## config.mk

```make
export PLATFORM = asap7
export DESIGN_NAME = ishift_gen
export DESIGN_NICKNAME = d
export VERILOG_FILES = /design/src/rtl/ishift_gen.sv
export SDC_FILE = /design/constraint.sdc
export NUM_CORES = 1
export LEC_CHECK = 0
export ABC_AREA = 1
export BUFFER_PORTS_ARGS = -buffer_cell BUFx3_ASAP7_75t_R
export CAP_MARGIN = 20
export CORE_MARGIN = 0.75
export CORE_UTILIZATION = 62
export CORNER = BC
export DETAILED_ROUTE_END_ITERATION = 8
export PLACE_DENSITY = 0.86
export SYNTH_ARGS = -nofsm -noshare
export SYNTH_HDL_FRONTEND = slang
export SYNTH_SLANG_ARGS = --single-unit
```

## constraint.sdc

```tcl
# times in ps, capacitances in fF
create_clock -name clk -period 635 [get_ports clk]
set_input_delay 31.75 -clock clk [delete_from_list [all_inputs] [get_ports clk]]
set_output_delay 31.75 -clock clk [all_outputs]
set_load 1 [all_outputs]
```

## src/rtl/ishift_gen.sv

```systemverilog
// Multi-cycle shifter/rotator: CHUNK-bit strides while enough count remains, then 1-bit steps.
// Produces a last-bit-out carry and a one-cycle done strobe; abort cancels without done.
module ishift_gen #(
    parameter int WIDTH  = 32,
    parameter int CWIDTH = 6,
    parameter int CHUNK  = 6
) (
    input  logic              clk,
    input  logic              arstn,
    input  logic              go,
    input  logic              abort,
    input  logic [2:0]        fmt,
    input  logic [CWIDTH-1:0] cnt,
    input  logic [WIDTH-1:0]  a,
    output logic              busy,
    output logic              done,
    output logic [WIDTH-1:0]  y,
    output logic              cy
);

    // Field width for ROR32; only meaningful when WIDTH >= 32.
    localparam int RW = (WIDTH >= 32) ? 32 : WIDTH;

    logic [WIDTH-1:0]  r_y;
    logic              r_cy;
    logic              r_busy;
    logic              r_done;
    logic [CWIDTH-1:0] r_rem;
    logic [2:0]        r_fmt;

    logic [CWIDTH-1:0] w_n;
    logic              w_use_big;
    logic [CWIDTH-1:0] w_step;
    logic [WIDTH:0]    w_big;
    logic [WIDTH:0]    w_one;
    logic [WIDTH:0]    w_nxt;

    // Returns {carry, result} for one step of s bits; s is a constant at each call site.
    function automatic logic [WIDTH:0] step_fn(input logic [WIDTH-1:0] v, input logic [2:0] f,
                                               input int s);
        logic [WIDTH-1:0] r;
        logic [WIDTH-1:0] lo_out;
        logic [WIDTH-1:0] hi_out;
        logic [RW-1:0]    fld;
        logic             c;
        lo_out = v >> (s - 1);
        hi_out = v << (s - 1);
        fld    = v[RW-1:0];
        r      = v >> s;
        c      = lo_out[0];
        case (f)
            3'b001: begin r = v << s; c = hi_out[WIDTH-1]; end
            3'b010: begin r = $signed(v) >>> s; c = lo_out[0]; end
            3'b011: begin r = (v << s) | (v >> (WIDTH - s)); c = hi_out[WIDTH-1]; end
            3'b100: begin r = (v >> s) | (v << (WIDTH - s)); c = lo_out[0]; end
            3'b101: begin
                fld = (fld >> s) | (fld << (RW - s));
                r = v;
                r[RW-1:0] = fld;
                c = lo_out[0];
            end
            default: ;
        endcase
        return {c, r};
    endfunction

    always_comb begin
        w_n = cnt;
        case (fmt)
            3'b011, 3'b100: w_n = cnt & CWIDTH'(WIDTH - 1);
            3'b101:         w_n = cnt & CWIDTH'(31);
            default:        w_n = (cnt > CWIDTH'(WIDTH)) ? CWIDTH'(WIDTH) : cnt;
        endcase
    end

    assign w_use_big = (r_rem >= CWIDTH'(CHUNK));
    assign w_step    = w_use_big ? CWIDTH'(CHUNK) : CWIDTH'(1);
    assign w_big     = step_fn(r_y, r_fmt, CHUNK);
    assign w_one     = step_fn(r_y, r_fmt, 1);
    assign w_nxt     = w_use_big ? w_big : w_one;

    always_ff @(posedge clk or negedge arstn) begin
        if (!arstn) begin
            r_y    <= '0;
            r_cy   <= 1'b0;
            r_busy <= 1'b0;
            r_done <= 1'b0;
            r_rem  <= '0;
            r_fmt  <= 3'b000;
        end else begin
            r_done <= 1'b0;
            if (r_busy) begin
                if (abort) begin
                    r_busy <= 1'b0;
                    r_rem  <= '0;
                end else begin
                    r_y   <= w_nxt[WIDTH-1:0];
                    r_cy  <= w_nxt[WIDTH];
                    r_rem <= r_rem - w_step;
                    if (r_rem == w_step) begin
                        r_busy <= 1'b0;
                        r_done <= 1'b1;
                    end
                end
            end else if (go && !abort) begin
                r_y   <= a;
                r_cy  <= 1'b0;
                r_fmt <= fmt;
                r_rem <= w_n;
                if (w_n == '0) r_done <= 1'b1;
                else           r_busy <= 1'b1;
            end
        end
    end

    assign busy = r_busy;
    assign done = r_done;
    assign y    = r_y;
    assign cy   = r_cy;

endmodule

```

After elaboration in Yosys (flattened, before gate mapping) --
Cells that the tools add are included.
Word-level totals: bits in registers 44, output and inout port bits 35, word-level logic and storage cells 63
Operators by class: $add $sub $neg 1, magnitude comparators 2, eq/ne operators 11, muxes and demuxes 27, bitwise logic cells 5, reductions and logical operators 10
Operators with widths (count):
- $pmux W32 S4 | 2
- $mux W32 | 3
- $mux W33 | 1
- $or A26 B32 Y32 | 1
- $or A31 B32 Y32 | 1
- $or A32 B1 Y32 | 1
- $or A32 B6 Y32 | 1
- $mux W6 | 5
- $mux W1 | 15
- $eq A3 B3 Y1 const B | 4
- $eq A3 B2 Y1 const B | 3
- $eq A6 B3 Y1 | 1
- $ge A6 B3 Y1 const B | 1
- $gt A6 B6 Y1 const B | 1
- $logic_not A6 Y1 | 1
- $sub A6 B3 Y6 | 1
- $ne A2 B2 Y1 const B | 2
- $reduce_and A2 Y1 | 2
- $reduce_or A2 Y1 | 2
- $eq A3 B1 Y1 const B | 1
- $mux W3 | 1
- $reduce_and A3 Y1 | 1
- $reduce_or A3 Y1 | 1
- $reduce_bool A2 Y1 | 1
- other kinds (3) | 3

Depth between registers and ports, before layout --
Gate-level depths: netlist of run 1.
depth after elaboration 7, mapped depth 11, mapped depth without buffers 9

Least setup slack after synthesis of run 1 --
Ideal clock, no wire load.
path type register to register, start register r_rem[4], end register r_rem[1], library setup time 14.7 ps, data arrival time 218.1 ps, path slack 402.2 ps, stages on the path, launching flop included 9, buffers on the path 2, path through DFFASRHQNx1 NAND2x2 NOR2x2 NAND2x2 BUFx6f BUFx4f FAx1 AO221x1 OA21x2
On the way: word-level cells in the longest chain between the ends 5
Ends and longest elaborated chain:
- from (decl) | line 28 | logic [CWIDTH-1:0] r_rem;
- from (signal assigned) | line 99 | r_rem <= r_rem - w_step;
- from (signal assigned) | line 109 | r_rem <= w_n;
- $ge A6 B3 Y1 | line 76 | assign w_use_big = (r_rem >= CWIDTH'(CHUNK));
- $mux W3 | line 77 | assign w_step = w_use_big ? CWIDTH'(CHUNK) : CWIDTH'(1);
- $sub A6 B3 Y6 | line 99
- $mux W6 | line 93 | if (abort) begin
- $mux W6 | line 92 | if (r_busy) begin
Every way passes these cells. A chain may end at the register's enable or synchronous reset.

Final worst setup path of run 1 --
start register r_busy (netlist: busy), end register r_y[29] (netlist: y[29])
On the way: word-level cells in the longest chain between the ends 2
Ends and longest elaborated chain:
- from (decl) | line 26 | logic r_busy;
- from (signal assigned) | line 86 | r_busy <= 1'b0;
- from (signal assigned) | line 94 | r_busy <= 1'b0;
- from (signal assigned) | line 101 | r_busy <= 1'b0;
- $ne A2 B2 Y1 (no source line) or $reduce_bool A2 Y1 (tied branches)
- $reduce_and A2 Y1 (no source line)
- to (signal assigned) | line 97 | r_y <= w_nxt[WIDTH-1:0];
- to (decl) | line 24 | logic [WIDTH-1:0] r_y;
Parallel ways exist; a longest one is shown, timed or not.

==> results of run 1 <==
metrics by stage:
step	setup slack, ps	power, mW
CTS	302	0.598
floorplan	402	0.456
global route	289	0.622
finish	298	0.603
detailed placement	305	0.523
global placement	312	0.520
kinds of logic after synthesis:
family,Yosys count
other cells,1
xor+xnor,2
buf+inv,92
flops,44
fa+ha+maj,1
simple gates,111
compound gates,198
final cells by class:
class / count / area share (%)
Timing Repair Buffer: 101 / 13.0
Tie cell: 44 / 2.92
Sequential cell: 44 / 25.3
Clock buffer: 8 / 1.53
Inverter: 60 / 4.02
Tap cell: 68 / 3.01
Multi-Input combinational cell: 312 / 50.3
worst max path at each step:
stage / startpoint / to / slack [ps] / cells after the start
final: busy / y[29] / 298 / 5
after global placement: busy / y[18] / 312 / 5
after detailed placement: busy / y[29] / 305 / 5
after floorplan: r_rem[4] / r_rem[1] / 402 / 8
after global routing: busy / y[29] / 289 / 5
after CTS: busy / y[18] / 302 / 5
routing by layer:
metal,wire length (um),track usage [%],up-vias,part of all wire (%)
M6,0,0,0,0
M5,44,3.08,0,3.3
M3,690,28.5,500,51
M4,184,2.69,64,14
M1,-,-,1733,-
M2,431,31.9,2561,32
M7,0,0,-,0
worst reg2reg max path, stage by stage, from the launching register on:
cell and delay [ps]:
DFFASRHQNx1 125, NOR2x1 30, NOR2x1 12, BUFx3 45
INVx1 79, OAI22x1 32
sequential cells by signal, summed over array words and instances (netlist names):
signal / cells
r_rem: 6
cy: 1
r_fmt: 3
y: 32
done: 1
busy: 1
cell usage in the layout, fill, tap and decap left out, types with 4 or more instances in the layout:
cell	netlist	layout
BUFx3	6	82
INVx1	58	58
AO21x1	57	57
NAND2x1	53	53
OA21x2	49	49
DFFASRHQNx1	44	44
TIEHIx1	1	44
AOI21x1	28	28
NOR2x1	25	25
BUFx2	20	24
AND3x1	13	13
AOI22x1	12	12
OAI21x1	11	11
OAI22x1	11	11
AND2x2	8	8
OA211x2	7	7
AO221x1	6	6
AO32x1	5	5
AOI211x1	4	4
timing repair:
| item | CTS | global route |
|---|---|---|
| hold buffers | 10 | 9 |
| gates resized for setup | 0 | 0 |
| endpoints found under the hold margin | 10 | 9 |
power breakdown:
group | total [mW] | switching (mW) | internal (mW)
Combinational | 0.354 | 0.188 | 0.167
Sequential | 0.175 | 0.0419 | 0.133
Clock | 0.0739 | 0.0348 | 0.0392
==> parameters.txt, run 1 <==
Parameter                              Value

CTS
  H-Tree Depth ... 2
  Maximum buffer depth of the clock tree ... 2
  Cell at the root of the clock tree ... BUFx2
  Total clock buffers created by CTS ... 5
  CTS sink count ... 44
  Clock input transition at the sequential cells of the worst setup and hold paths ... 30 ps
  Latest clock arrival within the worst-skew pair ... 41 ps
  Clock tree from TritonCTS ... done
  Buffers inserted during post-CTS setup optimization ... 0

Layout
  Signed area change from the synthesized netlist to the final layout ... 19.2%
  Area of the multi-input gates ... 33.1 um2
  Number of filler instances in the final layout ... 458
  Area of all placed cells without fillers ... 65.9 um2
  Area of all sequential standard cells ... 16.7 um2
  Share of final-layout standard cells stronger than drive strength 1 ... 32.5%
  Layout net count ... 614
  Filler-free cell count of the finished design ... 637
  Final cell utilization of the core ... 76.5%
  N_diodes ... 0

Run
  Number of max-cap violations ... 0

Synth
  Yosys synthesis warning count ... 1
  Synthesized flop and latch total ... 44
  Simple-gate portion of the synthesized area ... 18.8%
  Synth area leader ... DFFASRHQNx1
  Main combinational cell family by area after synthesis ... compound AO/OA/AOI/OAI gates
  Post-synth design cell area ... 55.3 um2
  Complex-gate fraction of the synthesized area ... 40.1%
  Synth cell count leaders ... INVx1 (58), AO21x1 (57), NAND2x1 (53), OA21x2 (49), DFFASRHQNx1 (44)
  Post-synthesis share of cell area spent on full adders, half adders and majority gates ... 0.369%
  Most instantiated library cell after synthesis ... INVx1
  Xor/xnor cell area share of the yosys netlist ... 0.633%
  Post-synthesis sequential area ratio ... 30.2%
  Number of unique standard cell types used by synthesis ... 34
  Cell count after synthesis ... 449
  Predominant post-synthesis flop cell ... DFFASRHQNx1
  Post-synthesis async set-or-reset flop share ... 100%
  Cell types occupying the most area after synthesis ... DFFASRHQNx1 (30%), OA21x2 (9.0%), AO21x1 (9.0%), NAND2x1 (8.4%), AOI21x1 (5.9%)
  Share of the synthesized area in the top cell type ... 30.2%
  Post-synthesis average cell area ... 0.123 um2

Worst setup path
  Slowest CP cell ... DFFASRHQNx1
  Cell type with the highest occurrence count on the critical path ... NOR2x1
  Endpoint class of the critical path ... flop
  Largest delay contributor family on the critical path ... flip-flops
  Worst path max stage delay ... 125 ps
  Startpoint types ... flop
  Crit Path Category ... reg -> reg
  Setup slack of the worst register-to-register path ... 298 ps
  Worst r2r path cells ... 5
  Destination of the worst register-to-register timing path ... y[29]
  Combined buffer and inverter count along the critical path ... 2
  Cell chain of the critical path ... NOR2x1 -> NOR2x1 -> BUFx3 -> INVx1 -> OAI22x1
  Worst R2R Start ... busy
  Arrival time at the worst endpoint ... 364 ps
  Maximum net fanout on the critical path ... 37
  Req. time, crit path ... 662 ps

Route
  DR pass1 iterations ... 4
  Vias per cell ... 7.63
  Via count ... 4858
  DR DRC count ... 0
  Post-DR wirelength/cell ... 2.12 um
  Residual antenna-violating net count after detailed routing ... 0
  Final wirelength ... 1350 um
  Count of routing violations after the opening detailed-route iteration ... 165

Die
  Number of rows in the core area ... 34
  Die span in y ... 10.9 um
  Die Outline Area ... 120 um2
  Placeable core region ... 86.3 um2
  IO Count ... 80
  DIE WIDTH ... 10.9 um
  Initial Utilization ... 64.1%

Global route
  Vias in the first global route ... 4363
  Global-route wire length before repair ... 2130 um
  Tot GR Track Use ... 13.6%
  Pin count of the biggest net entering global routing ... 55
  Gr ovfl total ... 0

Place
  Cell Count Post-Placement ... 610
  DP Wirelength ... 966 um
  Area after detailed placement ... 63.6 um2
  Input/output buffers ... 79
  Gpl congestion ... 0.590

Timing
  Remaining max-slew budget at the tightest pin ... 36.4%
  Number of endpoints with negative hold slack in the final report ... 0
  Min Tclk post-route ... 337 ps
  Share of the clock period used by the worst path ... 53.1%
  Worst hold-check slack ... 0.908 ps
  Actual slew at the worst max-slew pin ... 203 ps
  Number of setup violations in the final report ... 0
  Total negative slack for setup checks ... 0 ps
  Clock Skew ... 4.24 ps
  Peak Freq ... 2970 MHz
  Final Max Slew Viols ... 0
  Unrepaired setup endpoints after global routing ... no

Power and ir drop
  Areal power density over the cells ... 9150 nW/um2
  Static leakage power ... 33.8 nW
  Peak VDD IR ... 2.48 mV

Status
  Status ... finished, final reports clean

Worst hold path
  Hold Path Cell Cnt ... 3
  Tightest Hold Check Type ... in -> reg
  Worst hold start ... a[26]
  Hold path endpoint ... y[26]
Power figures use the tool's default switching activity.
==> inputs of run 2 (changes only) <==
- ABC_AREA: 1 -> 0
- CORE_UTILIZATION: 62 -> 52
- PLACE_DENSITY: 0.86 -> 0.78
- clock period: 635 -> 300 ps (I/O delays scaled with it)
==> run 2 against run 1 <==
Against the previous run:
- clock-buffer cell count stayed put
- synthesized area decreased by 1.6%
- core utilization is 10 points lower
- clock skew grew 0.56 ps
- total power grew to 3.0 times the previous value
- worst hold slack gained 1.2 ps
- non-clock buffer count increased by 39
- global-route usage is 0.68 points higher
- maximum frequency grew 17%
- wire length rose by 20%
==> parameters.txt, run 2 <==
Parameter                              Value

Place
  Input/output buffers ... 79
  Gpl congestion ... 0.623
  DP Wirelength ... 1120 um

Die
  Die span in y ... 11.7 um
  Number of rows in the core area ... 37
  DIE WIDTH ... 11.7 um
  Die Outline Area ... 138 um2
  IO Count ... 80
  Initial Utilization ... 53.4%
  Placeable core region ... 102 um2

Route
  Final wirelength ... 1620 um
  DR DRC count ... 0
  Via count ... 5391
  Vias per cell ... 8.05
  Post-DR wirelength/cell ... 2.41 um
  Count of routing violations after the opening detailed-route iteration ... 179
  M4 Wirelength ... 274 um
  DR pass1 iterations ... 4
  M3 wire length ... 785 um
  M2 routed wirelength after detailed routing ... 508 um
  Residual antenna-violating net count after detailed routing ... 0

CTS
  Number of buffers inserted by hold repair at cts ... 51
  Cell at the root of the clock tree ... BUFx2
  Clock input transition at the sequential cells of the worst setup and hold paths ... 32 ps
  CTS sink count ... 44
  Clock tree from TritonCTS ... done
  Total clock buffers created by CTS ... 5
  Buffers inserted during post-CTS setup optimization ... 0
  Latest clock arrival within the worst-skew pair ... 43 ps
  H-Tree Depth ... 2
  Number of gates resized after cts ... 0
  Maximum buffer depth of the clock tree ... 2

Timing
  Final Max Slew Viols ... 0
  Share of the clock period used by the worst path ... 96.1%
  Total negative slack for setup checks ... 0 ps
  Clock Skew ... 4.79 ps
  Number of endpoints with negative hold slack in the final report ... 0
  Unrepaired setup endpoints after global routing ... no
  Number of setup violations in the final report ... 0
  Remaining max-slew budget at the tightest pin ... 57.5%
  Actual slew at the worst max-slew pin ... 136 ps
  Peak Freq ... 3470 MHz
  Min Tclk post-route ... 288 ps

Layout
  Number of filler instances in the final layout ... 575
  Signed area change from the synthesized netlist to the final layout ... 24.1%
  Area of the multi-input gates ... 32.5 um2
  Most frequent standard cell in the layout excluding fill and tap cells ... BUFx3
  Max FFs per register ... 32
  Share of final-layout standard cells stronger than drive strength 1 ... 38.6%
  Leading cell types in the layout, fill and taps excluded ... BUFx3 (87), AO21x1 (63), BUFx2 (60), INVx1 (48)
  Final cell utilization of the core ... 66.3%
  Area of all sequential standard cells ... 16.7 um2
  N_diodes ... 0
  Layout net count ... 641

Power and ir drop
  Flop pwr share ... 26.8%
  Peak VDD IR ... 8.60 mV
  Net switching component of the power ... 0.825 mW
  Switching share of power ... 44.9%
  Clock network fraction of design power ... 6.5%
  Int Pwr ... 1.01 mW
  Static leakage power ... 34.6 nW
  Areal power density over the cells ... 27200 nW/um2
  Comb power frac ... 66.6%

Synth
  Post-synthesis async set-or-reset flop share ... 100%
  Yosys synthesis warning count ... 1
  Most instantiated library cell after synthesis ... AO21x1
  Post-synthesis average cell area ... 0.123 um2
  Cell count after synthesis ... 444
  Synth cell count leaders ... AO21x1 (63), INVx1 (48), DFFASRHQNx1 (44), OA211x2 (36), BUFx2 (32)
  Synth area leader ... DFFASRHQNx1
  Cell types occupying the most area after synthesis ... DFFASRHQNx1 (31%), AO21x1 (10%), OA211x2 (7.7%), OR3x1 (4.8%), AO32x1 (4.5%)
  Share of the synthesized area in the top cell type ... 30.6%
  Post-synthesis sequential area ratio ... 30.6%
  Synthesized flop and latch total ... 44
  Number of unique standard cell types used by synthesis ... 35
  Post-synth design cell area ... 54.4 um2
  Predominant post-synthesis flop cell ... DFFASRHQNx1

Worst setup path
  Endpoint class of the critical path ... flop
  Slowest CP cell ... DFFASRHQNx1
  Worst path max stage delay ... 67 ps
  Crit Path Category ... reg -> reg
  Cell chain of the critical path ... OR2x2 -> AND2x4 -> INVx2 -> FAx1 -> AO221x1 -> OA21x2
  Startpoint types ... flop
  Combined buffer and inverter count along the critical path ... 1
  Req. time, crit path ... 333 ps
  Largest delay contributor family on the critical path ... flip-flops
  Arrival time at the worst endpoint ... 322 ps
  Maximum net fanout on the critical path ... 29

Global route
  Pin count of the biggest net entering global routing ... 37
  Tot GR Track Use ... 14.3%
  Gr ovfl total ... 0
  Vias in the first global route ... 4907
  Global-route wire length before repair ... 2490 um

Worst hold path
  Tightest Hold Check Type ... in -> reg

Status
  Status ... finished, final reports clean

Run
  Number of max-cap violations ... 0
-- run 2: final cells by class --
type | count | share of cell area (%)
Multi-Input combinational cell | 311 | 48.1
Tie cell | 44 | 2.85
Tap cell | 74 | 3.19
Timing Repair Buffer | 140 | 17.0
Inverter | 49 | 3.19
Sequential cell | 44 | 24.7
Clock buffer | 8 | 1.01
-- run 2: routing by layer --
layer  GRT usage (%)  part of all wire [%]
M5              3.05                   2.9
M6                 0                     0
M7                 0                     0
M4              3.91                    17
M2              33.5                    31
M3              29.3                    49
-- run 2: worst reg2reg max path, stage by stage, from the launching register on --
cell and delay (ps):
DFFASRHQNx1 67, OR2x2 42, AND2x4 29, INVx2 35, FAx1 60, AO221x1 29
OA21x2 17
-- run 2: power by group through the flow --
stage          Combinational (mW)  Sequential, mW  Clock [mW]
6_report                     1.23           0.494       0.120
5_1_grt                      1.26           0.499       0.126
4_1_cts                      1.21           0.490       0.120
3_5_place_dp                 1.19           0.497           0
3_3_place_gp                 1.18           0.495           0
2_1_floorplan               0.998           0.455           0
-- run 2: worst paths after layout --
| check | end | cells past startpoint | startpoint | slack (ps) |
|---|---|---|---|---|
| min in group asynchronous | y[2] | 4 | arstn | 10 |
| max in group asynchronous | y[9] | 5 | arstn | 232 |
| hold reg to reg | cy | 1 | cy | 39 |
| setup / recovery | r_rem[1] | 6 | r_rem[1] | 12 |
| hold / removal | y[29] | 3 | a[29] | 2 |
| setup reg to reg | r_rem[1] | 6 | r_rem[1] | 12 |
-- run 2: stage by stage --
step                hold slack, ps  cell area (um2)  power, mW  worst slack [ps]  cells
finish                        2.15             67.6       1.84              11.7    670
global route                 0.703             67.6       1.89              9.40    670
CTS                          0.699             67.4       1.82              22.4    668
detailed placement            29.8             63.0       1.68              24.7    609
global placement              29.8             63.0       1.67              33.9    609
floorplan                    -1.90             56.3       1.45              68.8    487
-- run 2: cell families (layout without fill, tap and decap cells) --
group / Yosys count / count (layout) / share of synthesized area (%)
compound gates: 201 / 201 / 40.8
fa+ha+maj: 1 / 1 / 0.375
buf+inv: 88 / 197 / 9.59
flops: 44 / 44 / 30.6
other cells: 1 / 44 / 0.0803
simple gates: 109 / 109 / 18.6
==> inputs of run 3 (changes only) <==
- CORE_UTILIZATION: 52 -> 53
- CTS_BUF_LIST: unset -> BUFx2_ASAP7_75t_R BUFx4_ASAP7_75t_R BUFx8_ASAP7_75t_R
- PLACE_DENSITY: 0.78 -> 0.79
- SKIP_LAST_GASP: unset -> 1
==> run 3 against run 2 <==
Against the previous run:
- clock power shrank 14%
- non-clock buffer count shrank 1
- clock-buffer cell count shrank 2
==> parameters.txt, run 3 (synthesis results as in run 2) <==
Parameter                              Value

Status
  Status ... finished, final reports clean

Route
  Final wirelength ... 1610 um
  Post-DR wirelength/cell ... 2.41 um
  DR DRC count ... 0
  Count of routing violations after the opening detailed-route iteration ... 268
  Vias per cell ... 8.05
  Via count ... 5379
  DR pass1 iterations ... 4
  Residual antenna-violating net count after detailed routing ... 0

Worst setup path
  Worst setup path start ... r_rem[1]
  Destination of the worst register-to-register timing path ... r_rem[1]
  Largest delay contributor family on the critical path ... simple AND/OR/NAND/NOR gates
  Setup slack of the worst register-to-register path ... 20 ps
  Worst r2r path cells ... 6
  Worst path max stage delay ... 66 ps
  Worst R2R Start ... r_rem[1]
  Maximum net fanout on the critical path ... 29
  Req. time, crit path ... 333 ps
  Slowest CP cell ... DFFASRHQNx1
  Arrival time at the worst endpoint ... 313 ps
  Startpoint types ... flop
  Endpoint class of the critical path ... flop
  Combined buffer and inverter count along the critical path ... 1
  Cell chain of the critical path ... OR2x2 -> AND2x4 -> INVx2 -> FAx1 -> AO221x1 -> OA21x2
  Crit Path Category ... reg -> reg

CTS
  Number of buffers inserted by hold repair at cts ... 51
  Latest clock arrival within the worst-skew pair ... 44 ps
  Total clock buffers created by CTS ... 5
  Number of gates resized after cts ... 0
  Clock tree from TritonCTS ... done
  CTS sink count ... 44
  Clock input transition at the sequential cells of the worst setup and hold paths ... 30 ps
  Cell at the root of the clock tree ... BUFx2
  H-Tree Depth ... 2
  Maximum buffer depth of the clock tree ... 2
  Buffers inserted during post-CTS setup optimization ... 0

Layout
  Max FFs per register ... 32
  Leading cell types in the layout, fill and taps excluded ... BUFx3 (86), AO21x1 (63), BUFx2 (58), INVx1 (48)
  Share of final-layout standard cells stronger than drive strength 1 ... 38.4%
  Most frequent standard cell in the layout excluding fill and tap cells ... BUFx3
  N_diodes ... 0
  Area of all placed cells without fillers ... 67.4 um2
  Layout net count ... 640
  Signed area change from the synthesized netlist to the final layout ... 23.8%

Die
  Number of rows in the core area ... 37
  IO Count ... 80
  Die span in y ... 11.6 um
  Die Outline Area ... 135 um2
  DIE WIDTH ... 11.6 um
  Initial Utilization ... 54.0%
  Placeable core region ... 101 um2

Power and ir drop
  Int Pwr ... 0.996 mW
  Comb power frac ... 67.5%
  Switching share of power ... 45.3%
  Peak VDD IR ... 8.67 mV
  Areal power density over the cells ... 27000 nW/um2
  Net switching component of the power ... 0.824 mW
  Clock network fraction of design power ... 5.6%
  Static leakage power ... 34.5 nW
  Flop pwr share ... 26.9%

Timing
  Min Tclk post-route ... 280 ps
  Remaining max-slew budget at the tightest pin ... 57.3%
  Total negative slack for setup checks ... 0 ps
  Actual slew at the worst max-slew pin ... 137 ps
  Number of setup violations in the final report ... 0
  Unrepaired setup endpoints after global routing ... no
  Clock Skew ... 5.16 ps
  Share of the clock period used by the worst path ... 93.2%
  Number of endpoints with negative hold slack in the final report ... 0
  Peak Freq ... 3580 MHz
  Final Max Slew Viols ... 0

Global route
  Gr ovfl total ... 0
  Global-route wire length before repair ... 2470 um
  Vias in the first global route ... 4859
  Pin count of the biggest net entering global routing ... 37
  Tot GR Track Use ... 14.4%

Place
  DP Wirelength ... 1110 um
  Input/output buffers ... 79
  Gpl congestion ... 0.637
  Area after detailed placement ... 63.1 um2

Worst hold path
  Tightest Hold Check Type ... in -> reg
  Hold path endpoint ... y[1]
  Hold Path Cell Cnt ... 3
  Worst hold start ... a[1]

Run
  Number of max-cap violations ... 0
-- run 3: per-stage QoR --
| step | setup slack, ps | instances | power [mW] | utilization [%] | hold slack (ps) |
|---|---|---|---|---|---|
| final | 20.4 | 668 | 1.82 | 66.8 | 2.85 |
| after global routing | 13.1 | 668 | 1.87 | 66.8 | 1.12 |
| after CTS | 24.8 | 667 | 1.79 | 66.7 | 1.06 |
| after detailed placement | 27.8 | 609 | 1.68 | 62.5 | 30.1 |
| after global placement | 34.2 | 609 | 1.67 | 62.5 | 29.7 |
| after floorplan | 68.8 | 487 | 1.45 | - | -1.90 |
-- run 3: tightest hold or removal path: stages --
cell,delay (ps)
BUFx3,10
AND3x1,11
OA33x2,24
-- run 3: worst max-delay path by stage --
stage,to,slack [ps],cells after the start
3_3_place_gp,r_rem[1],34,6
3_5_place_dp,r_rem[1],28,6
4_1_cts,r_rem[1],25,6
2_1_floorplan,r_rem[1],69,7
5_1_grt,r_rem[1],13,6
6_report,r_rem[1],20,6
-- run 3: power groups by stage --
stage | Combinational [mW] | Clock [mW] | Sequential, mW
after CTS | 1.21 | 0.101 | 0.484
after global routing | 1.27 | 0.108 | 0.493
after global placement | 1.18 | 0 | 0.490
after floorplan | 0.998 | 0 | 0.455
after detailed placement | 1.19 | 0 | 0.491
final | 1.23 | 0.103 | 0.489
-- run 3: area by class of cell --
class	instances	area [um2]
clock buffer	6	0.437
clock inverter	1	0.0583
fill	597	33.5
inverter	49	2.16
multi-input combinational	311	32.5
sequential	44	16.7
tap	74	2.16
tie	44	1.92
timing repair buffer	139	11.5
-- run 3: per-layer routing --
| layer | track usage (%) | wire (um) | vias to the layer above |
|---|---|---|---|
| M4 | 3.40 | 233 | 74 |
| M2 | 32.9 | 525 | 2853 |
| M6 | 0 | 0 | 0 |
| M3 | 30.6 | 802 | 545 |
| M7 | 0 | 0 | - |
| M1 | - | - | 1905 |
| M5 | 2.88 | 47 | 2 |
